## src/rtl/branch_resolver.sv

```systemverilog
// -----------------------------------------------------------------------------
// branch_resolver
//   EX-stage partner of the gshare predictor. Carries each fetched
//   instruction's prediction through the ID and EX slots, compares it with the
//   real outcome in EX, and drives the predictor update, the one-shot flush
//   with its redirect PC, and saturating branch/mispredict counters.
//
// Ports
//   clk, reset          : clock, synchronous active-high reset
//   i_if_valid          : IF holds a real fetched instruction
//   i_if_pc             : PC of the fetched instruction
//   i_if_pred_taken     : predictor "taken" for i_if_pc
//   i_if_pred_target    : predicted target fetched if taken
//   i_hazard            : pipeline stall (same signal the predictor sees)
//   i_ex_is_branch      : EX instruction is a conditional branch
//   i_ex_cond           : EX branch condition (actual taken)
//   i_ex_target         : EX computed branch target
//   o_update            : predictor update strobe
//   o_real_taken        : actual outcome to the predictor
//   o_flush             : squash IF/ID and ID/EX contents
//   o_redirect_pc       : corrected fetch PC, zero unless o_flush
//   o_branch_cnt        : resolved conditional branches (saturating)
//   o_mispred_cnt       : mispredictions of any cause (saturating)
// -----------------------------------------------------------------------------
module branch_resolver #(
    parameter int XLEN  = 32,
    parameter int CNT_W = 32
) (
    input  logic             clk,
    input  logic             reset,
    input  logic             i_if_valid,
    input  logic [XLEN-1:0]  i_if_pc,
    input  logic             i_if_pred_taken,
    input  logic [XLEN-1:0]  i_if_pred_target,
    input  logic             i_hazard,
    input  logic             i_ex_is_branch,
    input  logic             i_ex_cond,
    input  logic [XLEN-1:0]  i_ex_target,
    output logic             o_update,
    output logic             o_real_taken,
    output logic             o_flush,
    output logic [XLEN-1:0]  o_redirect_pc,
    output logic [CNT_W-1:0] o_branch_cnt,
    output logic [CNT_W-1:0] o_mispred_cnt
);

    typedef struct packed {
        logic            valid;
        logic [XLEN-1:0] pc;
        logic            pred_taken;
        logic [XLEN-1:0] pred_target;
    } slot_t;

    slot_t            r_id;
    slot_t            r_ex;
    logic             r_resolved;
    logic [CNT_W-1:0] r_branch_cnt;
    logic [CNT_W-1:0] r_mispred_cnt;

    logic             w_ev;
    logic             w_actual_taken;
    logic [XLEN-1:0]  w_next_pc;
    logic             w_mispredict;
    logic             w_update;

    // An instruction frozen in EX is evaluated only in its first cycle there;
    // r_resolved masks the remaining stall cycles.
    assign w_ev           = r_ex.valid & ~r_resolved;
    assign w_actual_taken = i_ex_is_branch & i_ex_cond;
    assign w_next_pc      = w_actual_taken ? i_ex_target : r_ex.pc + XLEN'(4);
    assign w_update       = w_ev & i_ex_is_branch;

    // NOTE: every output of a combinational block gets a default before any
    // condition, so no path leaves it unassigned and no latch is inferred.
    always_comb begin
        w_mispredict = 1'b0;
        if (w_ev) begin
            if (i_ex_is_branch) begin
                // Wrong direction, or right "taken" direction with a stale target.
                w_mispredict = (r_ex.pred_taken != i_ex_cond) |
                               (r_ex.pred_taken & i_ex_cond &
                                (r_ex.pred_target != i_ex_target));
            end else begin
                // Predictor aliasing: a non-branch was predicted taken.
                w_mispredict = r_ex.pred_taken;
            end
        end
    end

    assign o_update      = w_update;
    assign o_real_taken  = w_ev & w_actual_taken;
    assign o_flush       = w_mispredict;
    assign o_redirect_pc = w_mispredict ? w_next_pc : '0;
    assign o_branch_cnt  = r_branch_cnt;
    assign o_mispred_cnt = r_mispred_cnt;

    // NOTE: sequential state uses non-blocking assignments so every register
    // samples the pre-edge values; EX <= ID relies on this.
    always_ff @(posedge clk) begin
        if (reset) begin
            r_id          <= '0;
            r_ex          <= '0;
            r_resolved    <= 1'b0;
            r_branch_cnt  <= '0;
            r_mispred_cnt <= '0;
        end else begin
            if (w_mispredict) begin
                // Flush beats stall; the instruction now in IF is dropped too.
                r_id.valid <= 1'b0;
                r_ex.valid <= 1'b0;
                r_resolved <= 1'b0;
            end else if (!i_hazard) begin
                r_id       <= '{valid:       i_if_valid,
                                pc:          i_if_pc,
                                pred_taken:  i_if_pred_taken,
                                pred_target: i_if_pred_target};
                r_ex       <= r_id;
                r_resolved <= 1'b0;
            end else begin
                r_resolved <= r_resolved | w_ev;
            end

            if (w_update && (r_branch_cnt != '1)) begin
                r_branch_cnt <= r_branch_cnt + CNT_W'(1);
            end
            if (w_mispredict && (r_mispred_cnt != '1)) begin
                r_mispred_cnt <= r_mispred_cnt + CNT_W'(1);
            end
        end
    end

endmodule

```

## config.mk

```make
export PLATFORM = asap7
export DESIGN_NAME = branch_resolver
export DESIGN_NICKNAME = d
export VERILOG_FILES = /design/src/rtl/branch_resolver.sv
export SDC_FILE = /design/constraint.sdc
export NUM_CORES = 1
export LEC_CHECK = 0
export BUFFER_PORTS_ARGS = -buffer_cell BUFx2_ASAP7_75t_R
export CORE_AREA = 0.5 0.5 24 14.9
export CORNER = WC
export DETAILED_ROUTE_END_ITERATION = 7
export DIE_AREA = 0 0 24.5 15.4
export GPL_ROUTABILITY_DRIVEN = 0
export PLACE_DENSITY = 0.72
export SETUP_SLACK_MARGIN = 40.0
export SLEW_MARGIN = 20
export SYNTH_ARGS = -nofsm -noshare
export SYNTH_HDL_FRONTEND = slang
export SYNTH_SLANG_ARGS = --single-unit
export TNS_END_PERCENT = 30
```

## constraint.sdc

```tcl
# times in ps, capacitances in fF
create_clock -name clk -period 620 [get_ports clk]
set_input_delay 124 -clock clk [delete_from_list [all_inputs] [get_ports clk]]
set_output_delay 124 -clock clk [all_outputs]
set_load 0.5 [all_outputs]
```

==> run summary, run 1 <==
Routed WL - 3.77 mm
Tot GR Track Use - 12.0%
critical path's largest stage delay - 93 ps
full die area - 377 um2
M2 Wirelength - 1.60 mm
Worst slew margin - 30.8%
slowest stage cell, crit path - DFFHQNx1
ys async rst share - 0%
vias in the first global route - 10,900
grt total ovfl - 0
Max Cap Viol - 0
synth warn - 1
Pins Over Slew Limit - 0
status - complete, but fails checks
CTS clock-pin slew for the worst setup and hold paths - 23 ps
I/O Buffers - 201
Avg Synthesized Cell Area - 0.142 um2
crit path capture type - output port
PwrDens - 3840 nW/um2
DR vias - 12,100
Ant. Diodes - 0
WP data arrival - 610 ps
failing checks - negative setup slack
CTS root buf - BUFx8
static leakage - 2370 nW
largest net degree at the start of global routing - 78
DRT iter0 DRCs - 301
crit path cell chain - XNOR2x2, OR4x1, OR3x1, OR4x1, NAND2x2, INVx4, BUFx6f, AND2x2, BUFx2
hpwl dp - 2.68 mm
Final Worst Setup Slack - -114 ps
register area share after synthesis - 35.7%
DR WL/cell - 2.52 um
Synth area leaders - DFFHQNx1 (36%), AOI221x1 (17%), AND2x2 (5.0%)
top cell type's share of synthesized area - 35.7%
DRC viols - 0
Ports - 202
number of synthesized register bits - 197
area of the core - 335 um2
M4 wire len - 422 um
peak supply drop - 2050 uV
M3 WL - 1.59 mm
share of post-route cells with drive strength above 1 - 42.1%
most used cell, CP - OR4x1
Clock Latency Late Sink - 118 ps
Main synth FF type - DFFHQNx1
Horiz. Die Dim - 24.5 um
Least-Margin Pin Slew - 222 ps
CP Max Fanout - 7
CP delay by family, top - simple AND/OR/NAND/NOR gates
min-delay worst type - primary input to register
Worst Path Required - 496 ps
critical path type - register to output port
pre-CTS WS - -72.1 ps
initial core utilization - 47.9%
Sink Count - 197
Final setup viols - 163
FP Rows - 53
layout overhead on the synthesized area - 19.0%
Final Hold Viols - 0
Core Util, Final - 57.0%
post-DR vias/cell - 8.07
Max clock buf depth - 2
most common cell in the netlist - DFFHQNx1
RSZ-0062 raised after global routing - yes
post-route ant nets - 0
worst clock skew - 9.63 ps
CTS tree - built
worst path buffer plus inverter count - 3
Nets - 1,481
Synth top cells by count - DFFHQNx1 (197), AOI221x1 (134), AND2x2 (92), NOR2x1 (92), INVx1 (87)
mapped cell area - 161 um2
crit path time final - 734 ps
die height - 15.4 um
Synth area leader - DFFHQNx1
post-synthesis cell type count - 38
Num CTS Buffers - 17
flop2flop setup slack - -46 ps
DRT Pass-1 Iters - 4
CP startpoint kind - register
Cells after Synth - 1,129
period utilization - 118%
fillcell total - 1,624
CTS Hold Bufs - 0
wire length of the first global-routing pass - 5.74 mm
post-synth net total - 1,232
Max Fclk - 1360 MHz
CTS HTree Levels - 4
[cell families (layout without fill, tap and decap cells)]
kind of cell	Yosys count	after routing	share of synthesized area (%)
xor gates and xnor gates	46	46	4.59
AOI/OAI and AO/OA	240	241	24.8
DFF	197	197	35.7
buffers and inverters	200	461	9.17
and+or+nand+nor	446	446	25.7
[routing by layer]
metal | up-vias | track usage [%] | part of all wire, %
M1 | 4562 | - | -
M2 | 6531 | 31.8 | 42
M3 | 810 | 20.0 | 42
M4 | 178 | 4.23 | 11
M5 | 0 | 3.59 | 4.0
M6 | 0 | 0 | 0
M7 | - | 0 | 0
[through the flow]
stage | setup TNS, ps | hold slack (ps) | instance area (um2) | power (mW) | std cells
2_1_floorplan | -137 | 83.8 | 161 | 0.401 | 1129
4_1_cts | -5597 | 40.2 | 189 | 0.733 | 1477
6_report | -7415 | 43.8 | 191 | 0.734 | 1497
5_1_grt | -8468 | 39.1 | 191 | 0.751 | 1497
3_3_place_gp | -7431 | 86.6 | 176 | 0.423 | 1426
3_5_place_dp | -8182 | 86.0 | 176 | 0.424 | 1426
[power by group]
part	internal [mW]	switching, mW	total [mW]
logic	0.0481	0.0472	0.0970
clock network	0.172	0.140	0.312
registers	0.313	0.0113	0.325
[flip-flops by register name (all words and copies together), names as in the netlist]
name,flops
r_id,66
o_mispred_cnt,32
o_branch_cnt,32
r_resolved,1
r_ex,66
[worst paths after layout]
path / to / start / cells past startpoint
hold / removal: r_id[24] / i_if_pred_target[24] / 3
setup / recovery: o_redirect_pc[9] / r_ex[15] / 9
hold reg to reg: r_id[3] / r_id[3] / 1
setup reg to reg: r_ex[38] / r_ex[15] / 12
[cells in the final DEF, fill, tap and decap left out, types with 6 or more instances in the layout]
cell type,synthesis,routed
OR5x1,13,13
AND3x1,66,65
AND5x1,9,9
AOI221x1,134,134
AND4x1,15,15
BUFx2,84,278
BUFx6f,1,13
OA211x2,16,16
OAI21x1,15,15
BUFx16f,0,18
INVx1,87,84
OR2x2,26,26
AO21x1,30,30
XNOR2x2,41,41
NOR3x1,10,10
NAND2x1,34,34
AND2x2,92,88
NOR2x1,92,92
OA21x2,15,15
OR4x1,43,43
BUFx3,7,35
OR3x1,45,44
DFFHQNx1,197,197
BUFx12f,11,6
[worst register-to-register path, stage delays in order, from the launching register on]
cell and delay [ps]:
DFFHQNx1 93, XNOR2x2 63, OR4x1 63, OR3x1 51, OR4x1 68, BUFx2 39, BUFx3 31, BUFx12f 28
BUFx2 36, AO21x2 55, BUFx3 43, BUFx12f 29, AOI221x1 37
[area by class of cell]
class,count,area (um2),share of cell area [%]
Tap cell,106,3.09,1.62
Sequential cell,197,57.4,30.0
Clock inverter,14,3.69,1.93
Multi-Input combinational cell,733,88.9,46.5
Clock buffer,18,5.74,3.00
Timing Repair inverter,1,0.0729,0.0381
Timing Repair Buffer,341,28.5,14.9
Inverter,87,3.89,2.03
[what timing repair did]
item                                   CTS  global route
pin swaps                               17             7
gates resized for setup                 53            22
endpoints found under the hold margin    0             0
setup buffers                           13            17
setup endpoints to repair              168           184
cloned                                   6             1
Power figures use the tool's default switching activity.
==> run 2, diff against run 1 <==
--- a/config.mk
+++ b/config.mk
@@ -8,6 +8,7 @@
 export BUFFER_PORTS_ARGS = -buffer_cell BUFx2_ASAP7_75t_R
 export CORE_AREA = 0.5 0.5 24 14.9
 export CORNER = WC
+export CTS_BUF_LIST = BUFx8_ASAP7_75t_R
 export DETAILED_ROUTE_END_ITERATION = 7
 export DIE_AREA = 0 0 24.5 15.4
 export GPL_ROUTABILITY_DRIVEN = 0
==> run summary, run 2 (synthesized netlist as in run 1, its figures left out) <==
status - complete, but fails checks
failing checks - negative setup slack
post-route ant nets - 0 (unchanged)
most used cell, CP - OR4x1
DRC viols - 0 (unchanged)
Ports - 202 (unchanged)
area of the core - 335 um2 (unchanged)
Tot GR Track Use - 11.9% (-0.093 points)
Sink Count - 197 (unchanged)
final hold slack - 60.7 ps (+16.8 ps)
Ant. Diodes - 0 (unchanged)
initial core utilization - 47.9% (unchanged)
CP Max Fanout - 7 (unchanged)
Worst slew margin - 31.8% (+1.1 points)
most common cell after layout, fill and taps aside - BUFx2
I/O Buffers - 201 (unchanged)
crit path cell chain - XNOR2x2, OR4x1, OR3x1, OR4x1, NAND2x2, INVx4, OA211x2, BUFx3
Core Util, Final - 56.6% (-0.49 points)
Horiz. Die Dim - 24.5 um (unchanged)
largest net degree at the start of global routing - 78 (unchanged)
Max Fclk - 1400 MHz (+2.4%)
M4 wire len - 428 um (+1.4%)
die height - 15.4 um (unchanged)
setup TNS - -6538 ps (+877 ps)
DP Area - 176 um2 (unchanged)
total power - 0.635 mW (-14%)
Clock Latency Late Sink - 98 ps (-20 ps)
share of post-route cells with drive strength above 1 - 42.2% (about the same)
Final Hold Viols - 0 (unchanged)
CTS HTree Levels - 4 (unchanged)
FP Rows - 53 (unchanged)
static leakage - 2340 nW (-1.1%)
pre-CTS WS - -72.1 ps (unchanged)
critical path's largest stage delay - 90 ps (-2 ps)
slowest stage cell, crit path - DFFHQNx1
DR vias - 12,100 (-0.033%)
hpwl dp - 2.68 mm (unchanged)
PwrDens - 3350 nW/um2 (-13%)
Final Worst Setup Slack - -96.7 ps (+17.4 ps)
CTS tree - built
Hold Crit Depth - 3 (unchanged)
DRT iter0 DRCs - 357 (+19%)
min-delay src - i_if_pc[21]
Nets - 1,482 (+0.068%)
reg2reg path depth - 12 (unchanged)
Least-Margin Pin Slew - 218 ps (-3.44 ps)
critical path type - register to output port
worst clock skew - 7.95 ps (-1.68 ps)
Max clock buf depth - 2 (unchanged)
min-delay worst type - primary input to register
leading cell types in the layout, fill and taps excluded - BUFx2 (274), DFFHQNx1 (197), AOI221x1 (134)
r2r endpoint - r_id[41]
DRT Pass-1 Iters - 4 (unchanged)
CTS clock-pin slew for the worst setup and hold paths - 34 ps (+10 ps)
flop2flop setup slack - -45 ps (+2 ps)
WP data arrival - 593 ps (-17 ps)
CP startpoint kind - register
grt total ovfl - 0 (unchanged)
FF-to-FF Start - r_ex[26]
post-DR vias/cell - 8.06 (about the same)
crit path time final - 717 ps (-17.4 ps)
Final setup viols - 163 (unchanged)
DR WL/cell - 2.51 um (-0.17%)
post-route cell area - 190 um2 (-0.85%)
Routed WL - 3.76 mm (-0.11%)
vias in the first global route - 10,900 (+0.15%)
peak supply drop - 1580 uV (-23%)
Regs by FF count - r_ex: 66 flops, r_id: 66 flops
Worst Path Required - 496 ps (about the same)
CTS root buf - BUFx8
Placed Cells - 1,426 (unchanged)
RSZ-0062 raised after global routing - yes
Pins Over Slew Limit - 0 (unchanged)
worst hold endpoint - r_id[54]
M2 Wirelength - 1.60 mm (about the same)
Num CTS Buffers - 17 (unchanged)
Max Cap Viol - 0 (unchanged)
M3 WL - 1.59 mm (-0.25%)
fin cells - 1,498 (+0.067%)
crit path capture type - output port
layout overhead on the synthesized area - 18.0%
full die area - 377 um2 (unchanged)
period utilization - 116% (-2.8 points)
wire length of the first global-routing pass - 5.73 mm (-0.26%)
[run 2: changes by cell type in the layout (fill, tap and decap cells not counted), sizes merged]
cell / before / now
INV: 92 / 93
[run 2: metal layers]
layer	share of wire, %	vias up	global-route usage [%]
M1	-	4564	-
M5	3.9	0	3.22
M2	42	6495	32.0
M3	42	847	19.7
M6	0	0	0
M4	11	171	4.20
M7	0	-	0
[run 2: critical path: cells and delay by family (launching register included)]
kind                      cells  cell delay (ps)
xor gates and xnor gates      1               59
buffers and inverters         2               57
AOI/OAI and AO/OA             1               62
and+or+nand+nor               4              224
DFF                           1               90
[run 2: worst max path at each step]
stage                               start           endpoint  slack (ps)  cells past startpoint
after CTS                         r_ex[9]  o_redirect_pc[27]         -93                      8
after global placement    i_ex_target[22]           r_id[65]         -66                      9
after detailed placement  i_ex_target[22]           r_id[65]         -72                      9
after global routing             r_ex[17]  o_redirect_pc[11]        -108                      9
final                            r_ex[26]  o_redirect_pc[23]         -97                      8
after floorplan           i_ex_target[10]   o_redirect_pc[0]         -11                      9
[run 2: timing repair]
item	4_1_cts	5_1_grt
setup endpoints to repair	168	183
resized for setup	57	38
pin swaps	16	11
hold buffers	0	0
gates cloned	6	1
setup buffers	12	19
[run 2: layout make-up]
type,instances,area [um2]
Fill cell,1620,146
Clock buffer,17,2.97
Inverter,87,3.89
Multi-Input combinational cell,733,89.1
Tap cell,106,3.09
Sequential cell,197,57.4
Clock inverter,15,3.78
Timing Repair inverter,1,0.0583
Timing Repair Buffer,342,29.3
[run 2: power breakdown]
group | internal [mW] | leakage (nW) | switching [mW] | total, mW
logic | 0.0486 | 1720 | 0.0474 | 0.0977
registers | 0.312 | 535 | 0.0112 | 0.323
clock network | 0.0885 | 88.8 | 0.125 | 0.214
total | 0.449 | 2340 | 0.184 | 0.635
